==> src/rtl/up_apb3_bridge_pkg.sv <==
// Shared types and helpers for the APB3 to uP register-bus bridge.
package up_apb3_pkg;

    typedef enum logic [1:0] {
        IDLE = 2'd0,
        REQ  = 2'd1,
        DONE = 2'd2
    } state_t;

    // Number of byte-offset bits dropped to form a word address.
    function automatic int word_shift(input int bus_width);
        return (bus_width <= 1) ? 0 : $clog2(bus_width);
    endfunction

endpackage

==> src/rtl/up_apb3_bridge_if.sv <==
// APB3 completer port plus uP register-bus port of the bridge.
interface up_apb3_bridge_if #(
    parameter int ADDRESS_WIDTH = 16,
    parameter int BUS_WIDTH     = 4
);
    localparam int WS = up_apb3_pkg::word_shift(BUS_WIDTH);
    localparam int AW = ADDRESS_WIDTH - WS;
    localparam int DW = BUS_WIDTH * 8;

    logic [ADDRESS_WIDTH-1:0] s_apb_paddr;
    logic                     s_apb_psel;
    logic                     s_apb_penable;
    logic                     s_apb_pwrite;
    logic [DW-1:0]            s_apb_pwdata;
    logic                     s_apb_pready;
    logic [DW-1:0]            s_apb_prdata;
    logic                     s_apb_pslverror;

    logic                     up_rreq;
    logic                     up_rack;
    logic [AW-1:0]            up_raddr;
    logic [DW-1:0]            up_rdata;
    logic                     up_wreq;
    logic                     up_wack;
    logic [AW-1:0]            up_waddr;
    logic [DW-1:0]            up_wdata;

    modport slave (
        input  s_apb_paddr, s_apb_psel, s_apb_penable, s_apb_pwrite, s_apb_pwdata,
        output s_apb_pready, s_apb_prdata, s_apb_pslverror,
        output up_rreq, up_raddr,
        input  up_rack, up_rdata,
        output up_wreq, up_waddr, up_wdata,
        input  up_wack
    );

    modport master (
        output s_apb_paddr, s_apb_psel, s_apb_penable, s_apb_pwrite, s_apb_pwdata,
        input  s_apb_pready, s_apb_prdata, s_apb_pslverror,
        input  up_rreq, up_raddr,
        output up_rack, up_rdata,
        input  up_wreq, up_waddr, up_wdata,
        output up_wack
    );

endinterface

==> src/rtl/up_apb3_bridge.sv <==
// APB3 completer issuing one uP request/acknowledge transaction per APB transfer.
//
//   state | meaning
//   IDLE  | waiting for psel; latches address, direction and write data
//   REQ   | uP request held until the matching ack
//   DONE  | pready high until the access phase completes or psel drops
module up_apb3_bridge #(
    parameter int ADDRESS_WIDTH = 16,
    parameter int BUS_WIDTH     = 4
) (
    input logic           clk,
    input logic           rst,
    up_apb3_bridge_if.slave bus
);
    import up_apb3_pkg::*;

    localparam int WS = word_shift(BUS_WIDTH);
    localparam int AW = ADDRESS_WIDTH - WS;
    localparam int DW = BUS_WIDTH * 8;

    state_t        state;
    state_t        state_nxt;
    logic [AW-1:0] addr_q;
    logic          wr_q;
    logic [DW-1:0] wdata_q;
    logic [DW-1:0] prdata_q;
    logic          latch;
    logic          capture;
    logic          ack;

    always_comb begin
        state_nxt = state;
        latch     = 1'b0;
        capture   = 1'b0;
        ack       = wr_q ? bus.up_wack : bus.up_rack;
        case (state)
            IDLE: begin
                if (bus.s_apb_psel) begin
                    latch     = 1'b1;
                    state_nxt = REQ;
                end
            end
            REQ: begin
                if (ack) begin
                    capture   = ~wr_q;
                    state_nxt = DONE;
                end
            end
            DONE: begin
                // Hold off a new request until the APB access phase has consumed pready.
                if (!bus.s_apb_psel || bus.s_apb_penable) begin
                    state_nxt = IDLE;
                end
            end
            default: state_nxt = IDLE;
        endcase
    end

    always_ff @(posedge clk or negedge rst) begin
        if (!rst) begin
            state <= IDLE;
        end else begin
            state <= state_nxt;
        end
    end

    always_ff @(posedge clk or negedge rst) begin
        if (!rst) begin
            addr_q   <= '0;
            wr_q     <= 1'b0;
            wdata_q  <= '0;
            prdata_q <= '0;
        end else begin
            if (latch) begin
                addr_q  <= bus.s_apb_paddr[ADDRESS_WIDTH-1:WS];
                wr_q    <= bus.s_apb_pwrite;
                wdata_q <= bus.s_apb_pwdata;
            end
            if (capture) begin
                prdata_q <= bus.up_rdata;
            end
        end
    end

    assign bus.up_rreq         = (state == REQ) && !wr_q;
    assign bus.up_wreq         = (state == REQ) && wr_q;
    assign bus.up_raddr        = addr_q;
    assign bus.up_waddr        = addr_q;
    assign bus.up_wdata        = wdata_q;
    assign bus.s_apb_pready    = (state == DONE);
    assign bus.s_apb_prdata    = prdata_q;
    assign bus.s_apb_pslverror = 1'b0;

endmodule

==> src/flat_wrapper.sv <==
// flat-port wrapper written by rule: the top's interface ports become plain ports
module up_apb3_bridge_flat import up_apb3_pkg::*;
#(
    parameter int ADDRESS_WIDTH = 16,
    parameter int BUS_WIDTH     = 4
)
  (clk, rst, bus_s_apb_paddr, bus_s_apb_psel, bus_s_apb_penable, bus_s_apb_pwrite, bus_s_apb_pwdata, bus_s_apb_pready, bus_s_apb_prdata, bus_s_apb_pslverror, bus_up_rreq, bus_up_raddr, bus_up_rack, bus_up_rdata, bus_up_wreq, bus_up_waddr, bus_up_wdata, bus_up_wack);
  up_apb3_bridge_if #(.ADDRESS_WIDTH(ADDRESS_WIDTH), .BUS_WIDTH(BUS_WIDTH)) bus_i ();
  input logic clk;
  input logic rst;
  input wire logic [$bits(bus_i.s_apb_paddr)-1:0] bus_s_apb_paddr;
  input wire logic [$bits(bus_i.s_apb_psel)-1:0] bus_s_apb_psel;
  input wire logic [$bits(bus_i.s_apb_penable)-1:0] bus_s_apb_penable;
  input wire logic [$bits(bus_i.s_apb_pwrite)-1:0] bus_s_apb_pwrite;
  input wire logic [$bits(bus_i.s_apb_pwdata)-1:0] bus_s_apb_pwdata;
  output wire logic [$bits(bus_i.s_apb_pready)-1:0] bus_s_apb_pready;
  output wire logic [$bits(bus_i.s_apb_prdata)-1:0] bus_s_apb_prdata;
  output wire logic [$bits(bus_i.s_apb_pslverror)-1:0] bus_s_apb_pslverror;
  output wire logic [$bits(bus_i.up_rreq)-1:0] bus_up_rreq;
  output wire logic [$bits(bus_i.up_raddr)-1:0] bus_up_raddr;
  input wire logic [$bits(bus_i.up_rack)-1:0] bus_up_rack;
  input wire logic [$bits(bus_i.up_rdata)-1:0] bus_up_rdata;
  output wire logic [$bits(bus_i.up_wreq)-1:0] bus_up_wreq;
  output wire logic [$bits(bus_i.up_waddr)-1:0] bus_up_waddr;
  output wire logic [$bits(bus_i.up_wdata)-1:0] bus_up_wdata;
  input wire logic [$bits(bus_i.up_wack)-1:0] bus_up_wack;
  assign bus_i.s_apb_paddr = bus_s_apb_paddr;
  assign bus_i.s_apb_psel = bus_s_apb_psel;
  assign bus_i.s_apb_penable = bus_s_apb_penable;
  assign bus_i.s_apb_pwrite = bus_s_apb_pwrite;
  assign bus_i.s_apb_pwdata = bus_s_apb_pwdata;
  assign bus_s_apb_pready = bus_i.s_apb_pready;
  assign bus_s_apb_prdata = bus_i.s_apb_prdata;
  assign bus_s_apb_pslverror = bus_i.s_apb_pslverror;
  assign bus_up_rreq = bus_i.up_rreq;
  assign bus_up_raddr = bus_i.up_raddr;
  assign bus_i.up_rack = bus_up_rack;
  assign bus_i.up_rdata = bus_up_rdata;
  assign bus_up_wreq = bus_i.up_wreq;
  assign bus_up_waddr = bus_i.up_waddr;
  assign bus_up_wdata = bus_i.up_wdata;
  assign bus_i.up_wack = bus_up_wack;
  up_apb3_bridge #(.ADDRESS_WIDTH(ADDRESS_WIDTH), .BUS_WIDTH(BUS_WIDTH)) u_core (.clk(clk), .rst(rst), .bus(bus_i));
endmodule
==> config.mk <==
export PLATFORM = asap7
export DESIGN_NAME = up_apb3_bridge_flat
export DESIGN_NICKNAME = d
export VERILOG_FILES = /design/src/rtl/up_apb3_bridge_pkg.sv /design/src/rtl/up_apb3_bridge_if.sv /design/src/rtl/up_apb3_bridge.sv /design/src/flat_wrapper.sv
export SDC_FILE = /design/constraint.sdc
export NUM_CORES = 1
export LEC_CHECK = 0
export ABC_AREA = 1
export BUFFER_PORTS_ARGS = -buffer_cell BUFx4_ASAP7_75t_R
export CORE_AREA = 1.2 1.2 12.5 12.7
export CORNER = WC
export CTS_BUF_LIST = BUFx8_ASAP7_75t_R BUFx16f_ASAP7_75t_R
export DETAILED_ROUTE_END_ITERATION = 10
export DIE_AREA = 0 0 13.7 13.9
export HOLD_SLACK_MARGIN = 5.0
export PLACE_DENSITY = 0.75
export SETUP_SLACK_MARGIN = 15.0
export SYNTH_ARGS = -nofsm -noshare
export SYNTH_HDL_FRONTEND = slang
export SYNTH_SLANG_ARGS = --single-unit
==> constraint.sdc <==
# times in ps, capacitances in fF
create_clock -name clk -period 420 [get_ports clk]
set_input_delay 21 -clock clk [delete_from_list [all_inputs] [get_ports clk]]
set_output_delay 21 -clock clk [all_outputs]
set_load 5 [all_outputs]
==> asap7_excerpts/config.mk <==
# From asap7/config.mk (excerpt)
# The design's config.mk overrides what is set with ?=.
export DONT_USE_CELLS          = *x1p*_ASAP7* *xp*_ASAP7*
export DONT_USE_CELLS          += SDF* ICG*
export MIN_ROUTING_LAYER       ?= M2
export MIN_CLK_ROUTING_LAYER   ?= M4
export MAX_ROUTING_LAYER       ?= M7
==> asap7_excerpts/tech.lef <==
# From asap7/lef/asap7_tech_1x_201209.lef (excerpt)
LAYER M1
  TYPE ROUTING ;
  DIRECTION VERTICAL ;
  PITCH 0.036 ;
  WIDTH 0.018 ;
END M1
LAYER M2
  TYPE ROUTING ;
  DIRECTION HORIZONTAL ;
  WIDTH 0.018 ;
  PITCH 0.045 0.036 ;
END M2
LAYER M3
  TYPE ROUTING ;
  DIRECTION VERTICAL ;
  PITCH 0.036 ;
  WIDTH 0.018 ;
END M3
LAYER M4
  TYPE ROUTING ;
  DIRECTION HORIZONTAL ;
  PITCH 0.048 ;
  WIDTH 0.024 ;
END M4
LAYER M5
  TYPE ROUTING ;
  DIRECTION VERTICAL ;
  PITCH 0.048 ;
  WIDTH 0.024 ;
END M5
LAYER M6
  TYPE ROUTING ;
  DIRECTION HORIZONTAL ;
  PITCH 0.064 ;
  WIDTH 0.032 ;
END M6
LAYER M7
  TYPE ROUTING ;
  DIRECTION VERTICAL ;
  PITCH 0.064 ;
  WIDTH 0.032 ;
  TYPE ROUTING ;
  DIRECTION VERTICAL ;
END M7
# From asap7/lef/asap7sc7p5t_28_R_1x_220121a.lef (excerpt)
SITE asap7sc7p5t
  CLASS CORE ;
  SIZE 0.054 BY 0.270 ;
END asap7sc7p5t
==> asap7_excerpts/setRC.tcl <==
# From asap7/setRC.tcl (excerpt)
# kohm/um and fF/um, for estimates until the routed wires are extracted.
set_layer_rc -layer M2 -resistance 4.62311E-02 -capacitance 1.84542E-01
set_layer_rc -layer M3 -resistance 3.63251E-02 -capacitance 1.53955E-01
set_layer_rc -layer M4 -resistance 2.03083E-02 -capacitance 1.89434E-01
set_layer_rc -layer M5 -resistance 1.93005E-02 -capacitance 1.71593E-01
set_layer_rc -layer M6 -resistance 1.18619E-02 -capacitance 1.76146E-01
set_layer_rc -layer M7 -resistance 1.25311E-02 -capacitance 1.47030E-01
set_wire_rc -signal -resistance 3.23151E-02 -capacitance 1.73323E-01
set_wire_rc -clock -resistance 5.13971E-02 -capacitance 1.44549E-01
==> asap7_excerpts/cells.lib <==
/* Excerpt of the cell library that the flow read, with its values unchanged. Cells: for some kinds
   of gate, the type with the most instances after synthesis (run 1). It also covers part of the
   worst setup path after synthesis (run 1). Some of that path's arcs have their delay table, with
   only the index points near the path's slews and loads. Of an arc's conditions, only those that
   set its delay on the path are kept. Further tables are examples, with their first few index
   points only. Units and nominal conditions, the same in each file, are given once. Other cells,
   attributes and tables are omitted. */
/* asap7/lib/NLDM/asap7sc7p5t_AO_RVT_SS_nldm_211120.lib.gz */
library (asap7sc7p5t_AO_RVT_SS_nldm_211120) {
  delay_model : table_lookup;
  capacitive_load_unit (1,ff);
  leakage_power_unit : "1pW";
  time_unit : "1ps";
  voltage_unit : "1V";
  input_threshold_pct_fall : 50;
  input_threshold_pct_rise : 50;
  nom_temperature : 100;
  nom_voltage : 0.63;
  output_threshold_pct_fall : 50;
  output_threshold_pct_rise : 50;
  slew_lower_threshold_pct_fall : 10;
  slew_lower_threshold_pct_rise : 10;
  slew_upper_threshold_pct_fall : 90;
  slew_upper_threshold_pct_rise : 90;
  operating_conditions (PVT_0P63V_100C) {
    process : 1;
    temperature : 100;
    voltage : 0.63;
  }
  cell (AO21x1_ASAP7_75t_R) {
    area : 0.08748;
    leakage_power () {
      value : 1595.57;
    }
    pin (Y) {
      direction : output;
      function : "(A1 * A2) + (B)";
    }
    pin (A1) {
      direction : input;
      capacitance : 0.514506;
    }
    pin (A2) {
      direction : input;
      capacitance : 0.528252;
    }
    pin (B) {
      direction : input;
      capacitance : 0.529141;
    }
  }
}
/* asap7/lib/NLDM/asap7sc7p5t_INVBUF_RVT_SS_nldm_220122.lib.gz */
library (asap7sc7p5t_INVBUF_RVT_SS_nldm_211120) {
  lu_table_template (delay_template_7x7_x1) {
    variable_1 : input_net_transition;
    variable_2 : total_output_net_capacitance;
  }
  cell (BUFx12f_ASAP7_75t_R) {
    area : 0.26244;
    pin (Y) {
      direction : output;
      function : "A";
      timing () {
        related_pin : "A";
        timing_sense : positive_unate;
        timing_type : combinational;
        cell_rise (delay_template_7x7_x1) {
          index_1 ("40, 80, 160");
          index_2 ("11.52, 23.04");
          values ( \
            "36.8993, 43.8158", \
            "46.1799, 53.2984", \
            "59.3618, 66.6964" \
          );
        }
      }
    }
    pin (A) {
      direction : input;
      capacitance : 2.17579;
    }
  }
  cell (INVx1_ASAP7_75t_R) {
    area : 0.04374;
    leakage_power () {
      value : 707.158;
    }
    pin (Y) {
      direction : output;
      function : "!A";
    }
    pin (A) {
      direction : input;
      capacitance : 0.578766;
    }
  }
  cell (INVx4_ASAP7_75t_R) {
    area : 0.08748;
    pin (Y) {
      direction : output;
      function : "!A";
      timing () {
        related_pin : "A";
        timing_sense : negative_unate;
        timing_type : combinational;
        cell_fall (delay_template_7x7_x1) {
          index_1 ("20, 40, 80");
          index_2 ("2.88, 5.76");
          values ( \
            "12.7485, 16.8706", \
            "17.1784, 22.9865", \
            "23.169, 31.2518" \
          );
        }
      }
    }
    pin (A) {
      direction : input;
      capacitance : 2.17094;
    }
  }
}
/* asap7/lib/NLDM/asap7sc7p5t_OA_RVT_SS_nldm_211120.lib.gz */
library (asap7sc7p5t_OA_RVT_SS_nldm_211120) {
  lu_table_template (delay_template_7x7_x1) {
    variable_1 : input_net_transition;
    variable_2 : total_output_net_capacitance;
  }
  cell (OAI21x1_ASAP7_75t_R) {
    area : 0.11664;
    leakage_power () {
      value : 1909.21;
    }
    pin (Y) {
      direction : output;
      function : "(!A1 * !A2) + (!B)";
      timing () {
        related_pin : "B";
        timing_sense : negative_unate;
        timing_type : combinational;
        when : "(!A1 * A2)";
        cell_rise (delay_template_7x7_x1) {
          index_1 ("10, 20");
          index_2 ("0.72, 1.44");
          values ( \
            "10.0021, 12.4443", \
            "13.127, 16.0985" \
          );
        }
      }
    }
    pin (A1) {
      direction : input;
      capacitance : 1.02824;
    }
    pin (A2) {
      direction : input;
      capacitance : 0.874367;
    }
    pin (B) {
      direction : input;
      capacitance : 1.16756;
    }
  }
}
/* asap7/lib/NLDM/asap7sc7p5t_SEQ_RVT_SS_nldm_220123.lib */
library (asap7sc7p5t_SEQ_RVT_SS_nldm_220123) {
  lu_table_template (delay_template_7x7) {
    variable_1 : input_net_transition;
    variable_2 : total_output_net_capacitance;
  }
  power_lut_template (passive_power_template_7x1) {
    variable_1 : input_transition_time;
  }
  cell (DFFASRHQNx1_ASAP7_75t_R) {
    area : 0.37908;
    leakage_power () {
      value : 4004.39;
    }
    pin (QN) {
      direction : output;
      function : "IQN";
      timing () {
        related_pin : "CLK";
        timing_sense : non_unate;
        timing_type : rising_edge;
        cell_rise (delay_template_7x7) {
          index_1 ("5, 10");
          index_2 ("2.88, 5.76, 11.52");
          values ( \
            "97.0244, 119.339, 158.132", \
            "98.8772, 121.191, 159.987" \
          );
        }
      }
    }
    pin (CLK) {
      direction : input;
      capacitance : 0.433982;
      internal_power () {
        when : "(!D * !RESETN * !SETN * !QN)";
        rise_power (passive_power_template_7x1) {
          index_1 ("5, 10, 20");
          values ( \
            "0.212268, 0.210696, 0.208206" \
          );
        }
      }
    }
    pin (D) {
      direction : input;
      capacitance : 0.527811;
    }
    pin (RESETN) {
      direction : input;
      capacitance : 0.704025;
    }
    pin (SETN) {
      direction : input;
      capacitance : 1.02641;
    }
    ff (IQN,IQNN) {
      clear : "!SETN";
      clocked_on : "CLK";
      next_state : "!D";
      preset : "!RESETN";
    }
  }
}
/* asap7/lib/NLDM/asap7sc7p5t_SIMPLE_RVT_SS_nldm_211120.lib.gz */
library (asap7sc7p5t_SIMPLE_RVT_SS_nldm_211120) {
  lu_table_template (delay_template_7x7_x1) {
    variable_1 : input_net_transition;
    variable_2 : total_output_net_capacitance;
  }
  power_lut_template (power_template_7x7_x1) {
    variable_1 : input_transition_time;
    variable_2 : total_output_net_capacitance;
  }
  cell (NAND2x2_ASAP7_75t_R) {
    area : 0.1458;
    pin (Y) {
      direction : output;
      function : "(!A) + (!B)";
      timing () {
        related_pin : "B";
        timing_sense : negative_unate;
        timing_type : combinational;
        cell_fall (delay_template_7x7_x1) {
          index_1 ("10, 20, 40");
          index_2 ("1.44, 2.88, 5.76");
          values ( \
            "10.9259, 14.2181, 20.6181", \
            "13.8464, 17.4987, 23.9014", \
            "17.7914, 22.8616, 30.7435" \
          );
        }
      }
    }
    pin (A) {
      direction : input;
      capacitance : 1.79122;
    }
    pin (B) {
      direction : input;
      capacitance : 1.91095;
    }
  }
  cell (NOR2x1_ASAP7_75t_R) {
    area : 0.08748;
    leakage_power () {
      value : 1352.53;
    }
    pin (Y) {
      direction : output;
      function : "(!A * !B)";
      internal_power () {
        related_pin : "B";
        rise_power (power_template_7x7_x1) {
          index_1 ("5, 10");
          index_2 ("0.72, 1.44, 2.88");
          values ( \
            "0.179063, 0.181669, 0.1831", \
            "0.174262, 0.177388, 0.180003" \
          );
        }
      }
    }
    pin (A) {
      direction : input;
      capacitance : 0.940205;
    }
    pin (B) {
      direction : input;
      capacitance : 0.955654;
    }
  }
}
# After elaboration in Yosys (flattened, before gate mapping)

Cells that the tools add are included.

Register bits: 81
Input bits: 87
Word-level logic and storage cells: 27

Equality and inequality tests: 5
Mux-type cells: 9
Bitwise operators: 1
Reductions and logical operators: 7

Operators by type and width:

| operator                                              | number |
|---|---|
| 2-to-1 mux 2 bit                                      | 3 |
| case mux 2 bit (3 select lines)                       | 1 |
| 2-to-1 mux 1 bit                                      | 5 |
| inequality test 2 x 1 -> 1 bit, second input constant | 2 |
| AND reduction 3 bit                                   | 1 |
| equality test 2 x 1 -> 1 bit, second input constant   | 1 |
| equality test 2 bit, second input constant            | 1 |
| logical AND 1 bit                                     | 2 |
| logical NOT 1 bit                                     | 2 |
| logical NOT 2 bit                                     | 1 |
| inequality test 2 bit, second input constant          | 1 |
| logical OR 1 bit                                      | 1 |
| inverter 1 bit                                        | 1 |

# Longest topological paths before layout

Gate-level depths: netlist (run 1).

Word-level depth: 4
Gate-level depth with buffers: 7

# Worst setup path before layout (run 1)

No wires, ideal clock.

Kind: reg2reg
From: register u_core.state[1]
To: register u_core.prdata_q[10], in the netlist u_core.bus.s_apb_prdata[10]
Library setup time: 38.5 ps
Arrival: 307.7 ps
Slack: 73.8 ps
Cell stages (with the launch flop): 8
Buffers on the path: 1
Clock period less this slack: 346.2 ps
Cell sequence: DFFASRHQNx1 > INVx4 > NOR2x2 > INVx4 > NOR2x2 > BUFx12f > NAND2x2 > OAI21x1

Longest elaborated chain between the ends: 2

RTL lines:

| what                         | line                 | RTL |
|---|---|---|
| start, declared              | up_apb3_bridge.sv:21 | `state_t state;` |
| start signal, assigned       | up_apb3_bridge.sv:63 | `state <= state_nxt;` |
| equality test 2 x 1 -> 1 bit | up_apb3_bridge.sv:36 | `case (state)` |
| 2-to-1 mux 1 bit             | up_apb3_bridge.sv:36 |  |
| end signal, assigned         | up_apb3_bridge.sv:80 | `prdata_q <= bus.up_rdata;` |
| end, declared                | up_apb3_bridge.sv:26 | `logic [DW-1:0] prdata_q;` |

No other way between the ends.
A chain may end at the register's enable or synchronous reset.

# Worst setup path after layout (run 1)

From: register u_core.state[0]
To: register u_core.wdata_q[6], in the netlist u_core.bus.up_wdata[6]

Longest elaborated chain between the ends: 2

RTL lines:

| what                 | line                 | RTL |
|---|---|---|
| logical NOT 2 bit    | up_apb3_bridge.sv:36 |  |
| 2-to-1 mux 1 bit     | up_apb3_bridge.sv:36 |  |
| end signal, assigned | up_apb3_bridge.sv:77 | `wdata_q <= bus.s_apb_pwdata;` |
| end, declared        | up_apb3_bridge.sv:25 | `logic [DW-1:0] wdata_q;` |

No other way between the ends.

# Use of the excerpt's cells after synthesis (run 1)

Instances and area:

| cell type        | number | area of all instances (sq um) |
|---|---|---|
| INVx1            | 83     | 3.630 |
| DFFASRHQNx1      | 81     | 30.705 |
| NOR2x1           | 49     | 4.287 |
| AO21x1           | 47     | 4.112 |
| OAI21x1          | 34     | 3.966 |
| NAND2x2          | 28     | 4.082 |
| BUFx12f          | 5      | 1.312 |
| INVx4            | 2      | 0.175 |
| other types (11) | 42     | 3.878 |
| all cells        | 371    | 56.148 |

# Slew, load and delay along the worst setup path after synthesis (run 1)

No wires, ideal clock.

Kind: reg2reg
Launch clock arrival: 0.0 ps

Arc by arc:

| cell type   | arc       | edge in and out | slew at the input (ps) | fanout | load (fF) | arc delay (ps) | arrival at the output (ps) |
|---|---|---|---|---|---|---|---|
| DFFASRHQNx1 | CLK to QN | rise to rise    | 0.0                    | 3      | 3.89      | 103.0          | 103.0 |
| INVx4       | A to Y    | rise to fall    | 75.7                   | 2      | 2.85      | 22.4           | 125.4 |
| NOR2x2      | B to Y    | fall to rise    | 24.0                   | 3      | 3.68      | 25.2           | 150.7 |
| INVx4       | A to Y    | rise to fall    | 42.9                   | 3      | 3.90      | 19.7           | 170.4 |
| NOR2x2      | B to Y    | fall to rise    | 20.1                   | 10     | 13.58     | 55.9           | 226.3 |
| BUFx12f     | A to Y    | rise to rise    | 103.0                  | 10     | 19.11     | 54.7           | 281.0 |
| NAND2x2     | B to Y    | rise to fall    | 33.0                   | 1      | 1.17      | 15.5           | 296.5 |
| OAI21x1     | B to Y    | fall to rise    | 16.3                   | 1      | 0.53      | 11.2           | 307.7 |

Arrival: 307.7 ps
Data required time: 381.5 ps
Slack: 73.8 ps

==> results of run 1 <==
[state kept, by name, summed over array words and instances (netlist names)]
signal	cells
u_core.state	2
u_core.bus.up_raddr	14
u_core.wr_q	1
u_core.bus.up_wdata	32
u_core.bus.s_apb_prdata	32
[how the worst max path moves through the flow]
stage	from	to	slack (ps)	cells past startpoint
after floorplan	u_core.state[1]	u_core.bus.s_apb_prdata[10]	74	7
after global placement	u_core.state[0]	u_core.bus.up_wdata[5]	51	3
after detailed placement	u_core.state[0]	u_core.bus.up_wdata[6]	48	3
after CTS	u_core.state[0]	u_core.bus.up_wdata[6]	43	3
after global routing	u_core.state[0]	u_core.bus.up_wdata[6]	30	4
final	u_core.state[0]	u_core.bus.up_wdata[6]	44	4
[per-layer routing]
layer	wire [µm]	global-route usage [%]	part of all wire, %
M3	619	16.7	49
M2	407	16.1	32
M5	129	5.63	10
M6	0	0	0
M7	0	0	0
M4	99	2.63	7.9
[kinds of logic (layout without fill, tap and decap cells)]
family | Yosys count | in the layout | share of synthesized area [%]
other | 2 | 82 | 0.156
and+or+nand+nor | 89 | 89 | 17.1
DFF | 81 | 81 | 54.7
buffers and inverters | 117 | 381 | 13.2
AOI/OAI and AO/OA | 82 | 82 | 14.8
[layout make-up]
class	instances	area share (%)
sequential	81	35.4
timing repair buffer	280	30.1
clock buffer	10	2.02
inverter	85	4.39
clock inverter	6	0.454
multi-input combinational	171	20.7
tap	84	2.83
tie	82	4.14
[Yosys cell counts]
cell type / instances / area (µm²)
NOR2x1: 49 / 4.29
BUFx6f: 3 / 0.437
NAND2x2: 28 / 4.08
INVx4: 2 / 0.175
AO31x2: 1 / 0.233
AND3x1: 1 / 0.0875
OAI21x1: 34 / 3.97
INVx1: 83 / 3.63
NOR2x2: 2 / 0.292
BUFx2: 15 / 1.09
AO21x1: 47 / 4.11
BUFx3: 9 / 0.787
NAND2x1: 7 / 0.612
AND2x2: 1 / 0.0875
TIEHIx1: 1 / 0.0437
DFFASRHQNx1: 81 / 30.7
BUFx12f: 5 / 1.31
NAND3x1: 1 / 0.160
TIELOx1: 1 / 0.0437
[where the power goes]
part / total, W / leakage (nW) / internal (W) / switching [W]
Clock: 0.000128 / 38.3 / 0.0000668 / 0.0000616
Sequential: 0.000377 / 189 / 0.000308 / 0.0000684
Combinational: 0.000671 / 679 / 0.000293 / 0.000377
[stage by stage]
step / instance area [µm²] / util [%] / power, W / instances
floorplan: 59.6 / - / 0.000834 / 451
global placement: 78.4 / 61.6 / 0.00104 / 699
detailed placement: 78.4 / 61.6 / 0.00104 / 699
CTS: 86.6 / 68.0 / 0.00118 / 798
global route: 86.7 / 68.1 / 0.00122 / 799
finish: 86.7 / 68.1 / 0.00118 / 799
[repair_timing]
item / in CTS / in global routing
endpoints found under the hold margin: 128 / 3
gates resized for setup: 0 / 0
hold buffers: 83 / 1
[tightest hold or removal path, cell delays in order]
cell     delay [ps]
BUFx4            37
NAND2x1          19
NOR2x1           13
AO31x2           19
[cells in the final DEF (no fill, tap or decap)]
cell type / netlist / final
BUFx8: 0 / 10
BUFx5: 0 / 3
AO21x1: 47 / 47
INVx4: 2 / 2
NOR2x1: 49 / 49
OAI21x1: 34 / 34
BUFx2: 15 / 92
TIELOx1: 1 / 1
BUFx3: 9 / 2
NAND3x1: 1 / 1
AND3x1: 1 / 1
INVx3: 0 / 3
BUFx4: 0 / 179
AND2x2: 1 / 1
DFFASRHQNx1: 81 / 81
BUFx6f: 3 / 4
INVx1: 83 / 83
INVx2: 0 / 3
NAND2x2: 28 / 28
NAND2x1: 7 / 7
TIEHIx1: 1 / 81
AO31x2: 1 / 1
NOR2x2: 2 / 2
==> impl_results.md, run 1 <==
- Kind of end point of the critical path: flip-flop
- Initial Util: 44.1%
- RSZ-0062 raised after global routing: false
- Transition time at the pin with the least slew margin: 183 ps
- CTS tree: done
- Remaining design rule violation count: 0
- Routability cong.: 0.544
- Chip Height: 13.9 µm
- Post-Synthesis Mean Instance Area: 0.151 µm²
- Max clock buf depth: 2
- Final layout net count: 797
- Total die area: 190 µm²
- Number of top-level design ports: 183
- Power per cell area: 13600 mW/mm²
- Start of the worst register-to-register path: u_core.state[0]
- Skew-Pair Late Insertion Delay: 75 ps
- Final Setup Violations: 0
- Crit path buffers/inverters: 1
- Number of placement rows: 42
- Setup slack of the critical path after layout: 43.8 ps
- Class of the tightest hold or removal check: in -> reg
- Wire length of the first global-routing pass: 2.07 mm
- Count of cells along the worst register-to-register path: 4
- Number of inserted diodes: 0
- Detailed Route Iter0 Violations: 114
- Gate Count Post-Synth: 371
- # clock sinks: 81
- Number of optimization iterations in the first detailed-route pass: 4
- Footprint of the multi-input gates: 17.9 µm²
- Flop and latch count out of synthesis: 81
- Number of pins with negative max-slew slack in the final report: 0
- Global route total overflow: 0
- Final Hold Fails: 0
- Part of the Yosys area used for sequential elements: 54.7%
- Share of cells above drive strength 1: 46.2%
- Count of vias placed by the detailed router: 4342
- Worst hold path endpoint: u_core.state[1]
- Yosys synthesis warning count: 1
- Worst hold start: bus_s_apb_psel
- Data arrival time of the worst path: 444 ps
- Result of the run: finished clean
- H-tree level count: 3
- Port bufs: 179
- Postcts setup bufs: 0
- Core area: 127 µm²
- Tcrit/Tclk final: 89.6%
- Aggregate routed wire length: 1.26 mm
- Sequential Area: 30.7 µm²
- Post-Route Setup TNS: 0 ps
- Number of instances on the worst hold path: 4
- Cts bufs inserted: 9
- Reg clk slew, reported paths: 24 ps
- Pin count of the biggest net entering global routing: 50
- Post-route clock skew: 4.24 ps
- Crit path required time: 487 ps
- Number of global-route vias before repair: 4382
- Minimum clock period after layout: 376 ps
- End of the worst register-to-register path: u_core.bus.up_wdata[6]
- Average detailed-routed wire length per instance: 1.57 µm
- Worst Path Class, Setup: reg -> reg
- Final hold slack: 9.56 ps
- Post-synthesis to final-layout area growth: 54.4%
- Max-cap violations: 0
- Max VDD drop: 10.4 mV
- Via density per instance: 5.43
- CTS Root Cell: BUFx8
- Launching element type of the critical path: flip-flop
- Die span in x: 13.7 µm
- Post-DP HPWL: 979 µm
- Antenna-violating nets left: 0
- Headroom to the max-slew limit: 42.7%
- Syn Std Cell Area: 56.1 µm²
- Kind of cell with the highest combined delay on the critical path: simple AND/OR/NAND/NOR gates
- Number of unique standard cell types used by synthesis: 19
- Leakage power total: 906 nW
- Pre-CTS WS: 47.7 ps
- Max FO, Critical Path: 12
- Cell-by-cell trace of the critical path: AND3x1 -> BUFx5 -> NOR2x1 -> AO21x1
- Slowest library cell on the worst path: DFFASRHQNx1
- Max frequency: 2660 MHz
- Largest incremental delay on the critical path: 119 ps
- GRT Total Usage: 8.31%
- # fillers: 559
- Reg2reg setup slack: 44 ps
Power figures use the tool's default switching activity.
==> run 2, diff against run 1 <==
Settings changed: ABC_AREA 1 to default, CORE_AREA 1.2 1.2 12.5 12.7 to 1.2 1.2 12.4 12.6, DIE_AREA 0 0 13.7 13.9 to 0 0 13.6 13.8, PLACE_DENSITY 0.75 to 0.74.
==> impl_results.md, run 2 <==
- Kind of end point of the critical path: primary output
- Fraction of the mapped netlist area in compound gates: 13.4%
- Total die area: 188 µm²
- Max-cap violations: 0
- CTS tree: done
- Transition time at the pin with the least slew margin: 197 ps
- Wire length of the first global-routing pass: 2.15 mm
- Final Hold Fails: 0
- Post-synthesis to final-layout area growth: 49.3%
- Count of vias placed by the detailed router: 4478
- Minimum clock period after layout: 381 ps
- Leakage power total: 838 nW
- Cts bufs inserted: 9
- Post-DP HPWL: 1.00 mm
- Remaining design rule violation count: 0
- Max VDD drop: 7.58 mV
- End of the worst register-to-register path: u_core.bus.up_wdata[28]
- Number of pins with negative max-slew slack in the final report: 0
- Max FO, Critical Path: 35
- Routed length on M2: 497 µm
- Crit path required time: 399 ps
- Number of global-route vias before repair: 4308
- Start of the worst register-to-register path: u_core.state[1]
- Destination of the critical timing path: bus_up_wreq
- Post-Synthesis Mean Instance Area: 0.143 µm²
- Routability cong.: 0.546
- Reg clk slew, reported paths: 24 ps
- Average detailed-routed wire length per instance: 1.81 µm
- Detailed Route Iter0 Violations: 120
- Syn Std Cell Area: 54.5 µm²
- Cell-by-cell trace of the critical path: INVx1 -> BUFx4 -> AND3x1 -> BUFx4
- Fraction of registers with async set or reset after synthesis: 100%
- Most frequent standard cell in the layout excluding fill and tap cells: BUFx4
- Simple logic cell fraction of the synthesized area: 15.7%
- Max frequency: 2620 MHz
- Post-Route Setup TNS: 0 ps
- Final Setup Violations: 0
- Launching element type of the critical path: flip-flop
- M3 routed WL: 597 µm
- Pin count of the biggest net entering global routing: 61
- Max clock buf depth: 2
- Aggregate routed wire length: 1.37 mm
- Skew-Pair Late Insertion Delay: 75 ps
- Xor/xnor share of the synthesized area: 0%
- Cell seen most often among critical-path stages: BUFx4
- Tcrit/Tclk final: 90.7%
- Via density per instance: 5.95
- Worst Path Class, Setup: reg -> out
- Slowest library cell on the worst path: DFFASRHQNx1
- Flop and latch count out of synthesis: 81
- Startpoint of the worst setup timing path: u_core.state[0]
- Synth area leader: DFFASRHQNx1
- Most common cell in the netlist: INVx1
- Count of cells along the worst register-to-register path: 4
- # fillers: 646
- Top area cells in the synthesized netlist: DFFASRHQNx1, AO21x1, NOR2x1, AND5x1, INVx1
- Combinational family with the most area after synthesis: simple AND/OR/NAND/NOR gates
- CTS Root Cell: BUFx8
- Result of the run: finished clean
- Final layout net count: 753
- Port bufs: 179
- Most used flip-flop cell after synthesis: DFFASRHQNx1
- Number of inserted diodes: 0
- H-tree level count: 3
- WL M4: 196 µm
- Core area: 123 µm²
- Largest incremental delay on the critical path: 100 ps
- Gate Count Post-Synth: 380
- Part of the Yosys area used for sequential elements: 56.3%
- # clock sinks: 81
- Commonest non-fill, non-tap cells in the layout: BUFx4, INVx1, AO21x1, DFFASRHQNx1, TIEHIx1
- Headroom to the max-slew limit: 38.6%
- Post-route clock skew: 3.46 ps
- Class of the tightest hold or removal check: in -> async
- Final hold slack: 0.162 ps
- RSZ-0062 raised after global routing: false
- Number of optimization iterations in the first detailed-route pass: 2
- Number of unique standard cell types used by synthesis: 18
- Reg2reg setup slack: 85 ps
- Synth top cells by count: INVx1, AO21x1, DFFASRHQNx1
- Die span in x: 13.6 µm
- Chip Height: 13.8 µm
- Number of top-level design ports: 183
- Fraction of post-synthesis cell area in the top cell type by area: 56.3%
- Number of placement rows: 41
- Global route total overflow: 0
- Data arrival time of the worst path: 360 ps
- GRT Total Usage: 8.76%
- Power per cell area: 14100 mW/mm²
- Share of cells above drive strength 1: 38.5%
- Yosys synthesis warning count: 1
- Initial Util: 44.3%
- Post-synthesis adder-cell area fraction: 0%
- Antenna-violating nets left: 0
## run 2: kinds of logic after synthesis
group,Yosys count
buffers and inverters,127
AND/OR/NAND/NOR,87
AO/OA/AOI/OAI,83
flip-flops,81
other,2
## run 2: where the power goes
group / switching [W] / leakage, nW / internal (W)
clock: 0.0000585 / 42.1 / 0.0000774
combinational: 0.000375 / 610 / 0.000287
sequential: 0.0000471 / 186 / 0.000300
total: 0.000481 / 838 / 0.000664
## run 2: per-stage QoR
stage          utilization, %  instances  power (W)  instance area [µm²]  setup WS [ps]
4_1_cts                  66.0        752    0.00115                 81.3           18.4
3_3_place_gp             61.2        686   0.000999                 75.3           84.8
2_1_floorplan               -        460   0.000819                 58.0           98.2
6_report                 66.1        753    0.00115                 81.4           38.9
3_5_place_dp             61.2        686    0.00101                 75.3           73.8
5_1_grt                  66.1        753    0.00119                 81.4           26.1
## run 2: worst max-delay path, delay by kind of cell, from the launching register on
kind                   cells  cell delay, ps
flip-flops                 1             100
buffers and inverters      3             135
AND/OR/NAND/NOR            1              48
## run 2: worst min-delay path by stage
stage	to	from	depth (start not counted)
6_report	u_core.bus.up_raddr[7]	rst	2
5_1_grt	u_core.bus.up_raddr[3]	rst	2
4_1_cts	u_core.bus.up_raddr[10]	rst	2
3_5_place_dp	u_core.bus.up_wdata[16]	bus_s_apb_pwdata[16]	2
3_3_place_gp	u_core.bus.up_raddr[10]	rst	1
2_1_floorplan	u_core.bus.s_apb_prdata[0]	rst	0
## run 2: area by class of cell
cell class / instances / area [µm²] / area share (%)
Multi-Input combinational cell: 170 / 15.9 / 19.5
Tie cell: 82 / 3.59 / 4.41
Clock buffer: 12 / 2.10 / 2.58
Clock inverter: 4 / 0.219 / 0.269
Tap cell: 82 / 2.39 / 2.94
Inverter: 83 / 3.66 / 4.50
Timing Repair Buffer: 239 / 22.8 / 28.1
Sequential cell: 81 / 30.7 / 37.7
## run 2: what timing repair did
item                                    in CTS  in global routing
endpoints found under the setup margin       0                  2
setup buffers                                0                  1
endpoints found under the hold margin       97                  0
gates resized for setup                      0                  2
hold buffers                                50                  0
## run 2: metal layers
| metal | share of wire (%) | GRT usage [%] | up-vias |
|---|---|---|---|
| M6 | 0 | 0 | 2 |
| M2 | 36 | 19.7 | 2359 |
| M4 | 14 | 4.65 | 84 |
| M5 | 5.3 | 3.67 | 4 |
| M3 | 44 | 15.8 | 339 |
| M7 | 0 | 0 | - |
| M1 | - | - | 1690 |
==> run 3, diff against run 2 <==
Settings changed: PLACE_DENSITY 0.74 to 0.77.
Clock period 420 ps to 310 ps, I/O delays scaled along.
==> impl_results.md, run 3 (same netlist as run 2, synthesis figures left out) <==
- Number of top-level design ports: 183
- Tcrit/Tclk final: 107%
- End of the worst register-to-register path: u_core.bus.s_apb_prdata[2]
- Initial Util: 44.3%
- Final hold slack: 8.89 ps
- Number of pins with negative max-slew slack in the final report: 0
- Launching element type of the critical path: flip-flop
- Headroom to the max-slew limit: 27.8%
- Setup slack of the critical path after layout: -21.7 ps
- Leakage power total: 945 nW
- Core area: 123 µm²
- Max VDD drop: 12.4 mV
- H-tree level count: 3
- Data arrival time of the worst path: 399 ps
- CTS Root Cell: BUFx8
- Transition time at the pin with the least slew margin: 231 ps
- Global route total overflow: 0
- Die span in x: 13.6 µm
- Post-DP HPWL: 1.04 mm
- Start of the worst register-to-register path: u_core.state[0]
- Detailed Route Iter0 Violations: 96
- Destination of the critical timing path: u_core.bus.s_apb_prdata[2]
- Count of cells along the worst register-to-register path: 4
- Class of the tightest hold or removal check: in -> reg
- Antenna-violating nets left: 0
- Via density per instance: 6.05
- Number of global-route vias before repair: 4622
- Port bufs: 179
- Crit path buffers/inverters: 2
- Post-route clock skew: 3.36 ps
- Max clock buf depth: 2
- Number of placement rows: 41
- Result of the run: finished with violations
- Cell-by-cell trace of the critical path: BUFx2 -> OR4x1 -> BUFx10 -> AO21x1
- Max FO, Critical Path: 16
- # clock sinks: 81
- Routability cong.: 0.515
- Crit path required time: 377 ps
- Number of inserted diodes: 0
- Aggregate routed wire length: 1.47 mm
- Reg2reg setup slack: -22 ps
- Cts bufs inserted: 9
- Max frequency: 3020 MHz
- Most frequent standard cell in the layout excluding fill and tap cells: BUFx4
- Final Hold Fails: 0
- Number of optimization iterations in the first detailed-route pass: 3
- Pin count of the biggest net entering global routing: 35
- Minimum clock period after layout: 332 ps
- Count of vias placed by the detailed router: 4703
- Violations in the final reports: setup timing
- Commonest non-fill, non-tap cells in the layout: BUFx4, INVx1, AO21x1, DFFASRHQNx1, TIEHIx1
- Wire length of the first global-routing pass: 2.29 mm
- Kind of cell with the highest combined delay on the critical path: flip-flops
- Average detailed-routed wire length per instance: 1.89 µm
- Slowest library cell on the worst path: DFFASRHQNx1
- Skew-Pair Late Insertion Delay: 74 ps
- Power per cell area: 18900 mW/mm²
- Reg clk slew, reported paths: 22 ps
- RSZ-0062 raised after global routing: true
- Post-synthesis to final-layout area growth: 60.0%
- Pre-CTS WS: -0.888 ps
- Final Setup Violations: 46
- Kind of end point of the critical path: flip-flop
- Remaining design rule violation count: 0
- GRT Total Usage: 9.38%
- Final layout net count: 780
- CTS tree: done
- Chip Height: 13.8 µm
- Worst Path Class, Setup: reg -> reg
- Largest incremental delay on the critical path: 105 ps
- Startpoint of the worst setup timing path: u_core.state[0]
- Utilization after layout: 70.8%
- Total die area: 188 µm²
- Max-cap violations: 0
- Share of cells above drive strength 1: 42.7%
- CP Depth: 4
[run 3: changes by cell type in the layout (fill, tap and decap cells not counted), moves of 3 or more]
cell | before | now
BUFx4f | 0 | 3
BUFx6f | 1 | 14
BUFx2 | 53 | 59
AND5x1 | 32 | 21
BUFx10 | 0 | 3
BUFx12f | 0 | 3
AND5x2 | 0 | 11
[run 3: worst min path at each step]
| stage | start | to | slack [ps] | depth (start not counted) |
|---|---|---|---|---|
| global placement | rst | u_core.bus.up_wdata[3] | 50 | 1 |
| CTS | bus_s_apb_pwdata[9] | u_core.bus.up_wdata[9] | 6 | 3 |
| detailed placement | rst | u_core.bus.up_wdata[3] | 51 | 1 |
| finish | bus_s_apb_pwdata[10] | u_core.bus.up_wdata[10] | 9 | 3 |
| global route | bus_s_apb_pwdata[30] | u_core.bus.up_wdata[30] | 6 | 3 |
| floorplan | rst | u_core.bus.s_apb_prdata[0] | -13 | 0 |
[run 3: timing repair]
item	4_1_cts	5_1_grt
hold buffers	52	0
hold endpoints to repair	83	0
setup endpoints to repair	80	84
setup buffers	8	1
cloned	5	2
pin swaps	1	1
resized for setup	27	9
[run 3: power by group]
group / internal [W] / leakage, nW / switching [W]
Combinational: 0.000459 / 719 / 0.000541
Clock: 0.000103 / 40.0 / 0.0000747
Sequential: 0.000407 / 186 / 0.0000664
Total: 0.000969 / 945 / 0.000682
[run 3: area by class of cell]
type                    count  area, µm²
flip-flops and latches     81       30.7
fillers                   609       35.9
multi-input cells         170       17.9
well taps                  82       2.39
repair buffers            266       26.8
clock buffers              12       2.10
tie cells                  82       3.59
clock inverters             1     0.0437
inverters                  83       3.67
[run 3: per-layer routing]
layer / wire length [µm] / up-vias / track usage (%)
M1: - / 1741 / -
M2: 491 / 2491 / 20.1
M3: 674 / 393 / 18.0
M4: 229 / 78 / 4.72
M5: 69 / 0 / 3.69
M6: 0 / 0 / 0
M7: 0 / - / 0
[run 3: worst reg2reg max path: stages, from the launching register on]
cell and delay, ps:
DFFASRHQNx1 105, BUFx2 46, OR4x1 80, BUFx10 54, AO21x1 40
[run 3: stage by stage]
step / TNS [ps] / power [W] / instances / area [µm²]
after global placement: 0 / 0.00139 / 696 / 78.7
after CTS: -395 / 0.00165 / 774 / 86.6
final: -554 / 0.00165 / 777 / 87.2
after detailed placement: -1.19 / 0.00140 / 696 / 78.7
after floorplan: -30.6 / 0.00113 / 460 / 60.3
after global routing: -976 / 0.00171 / 777 / 87.2
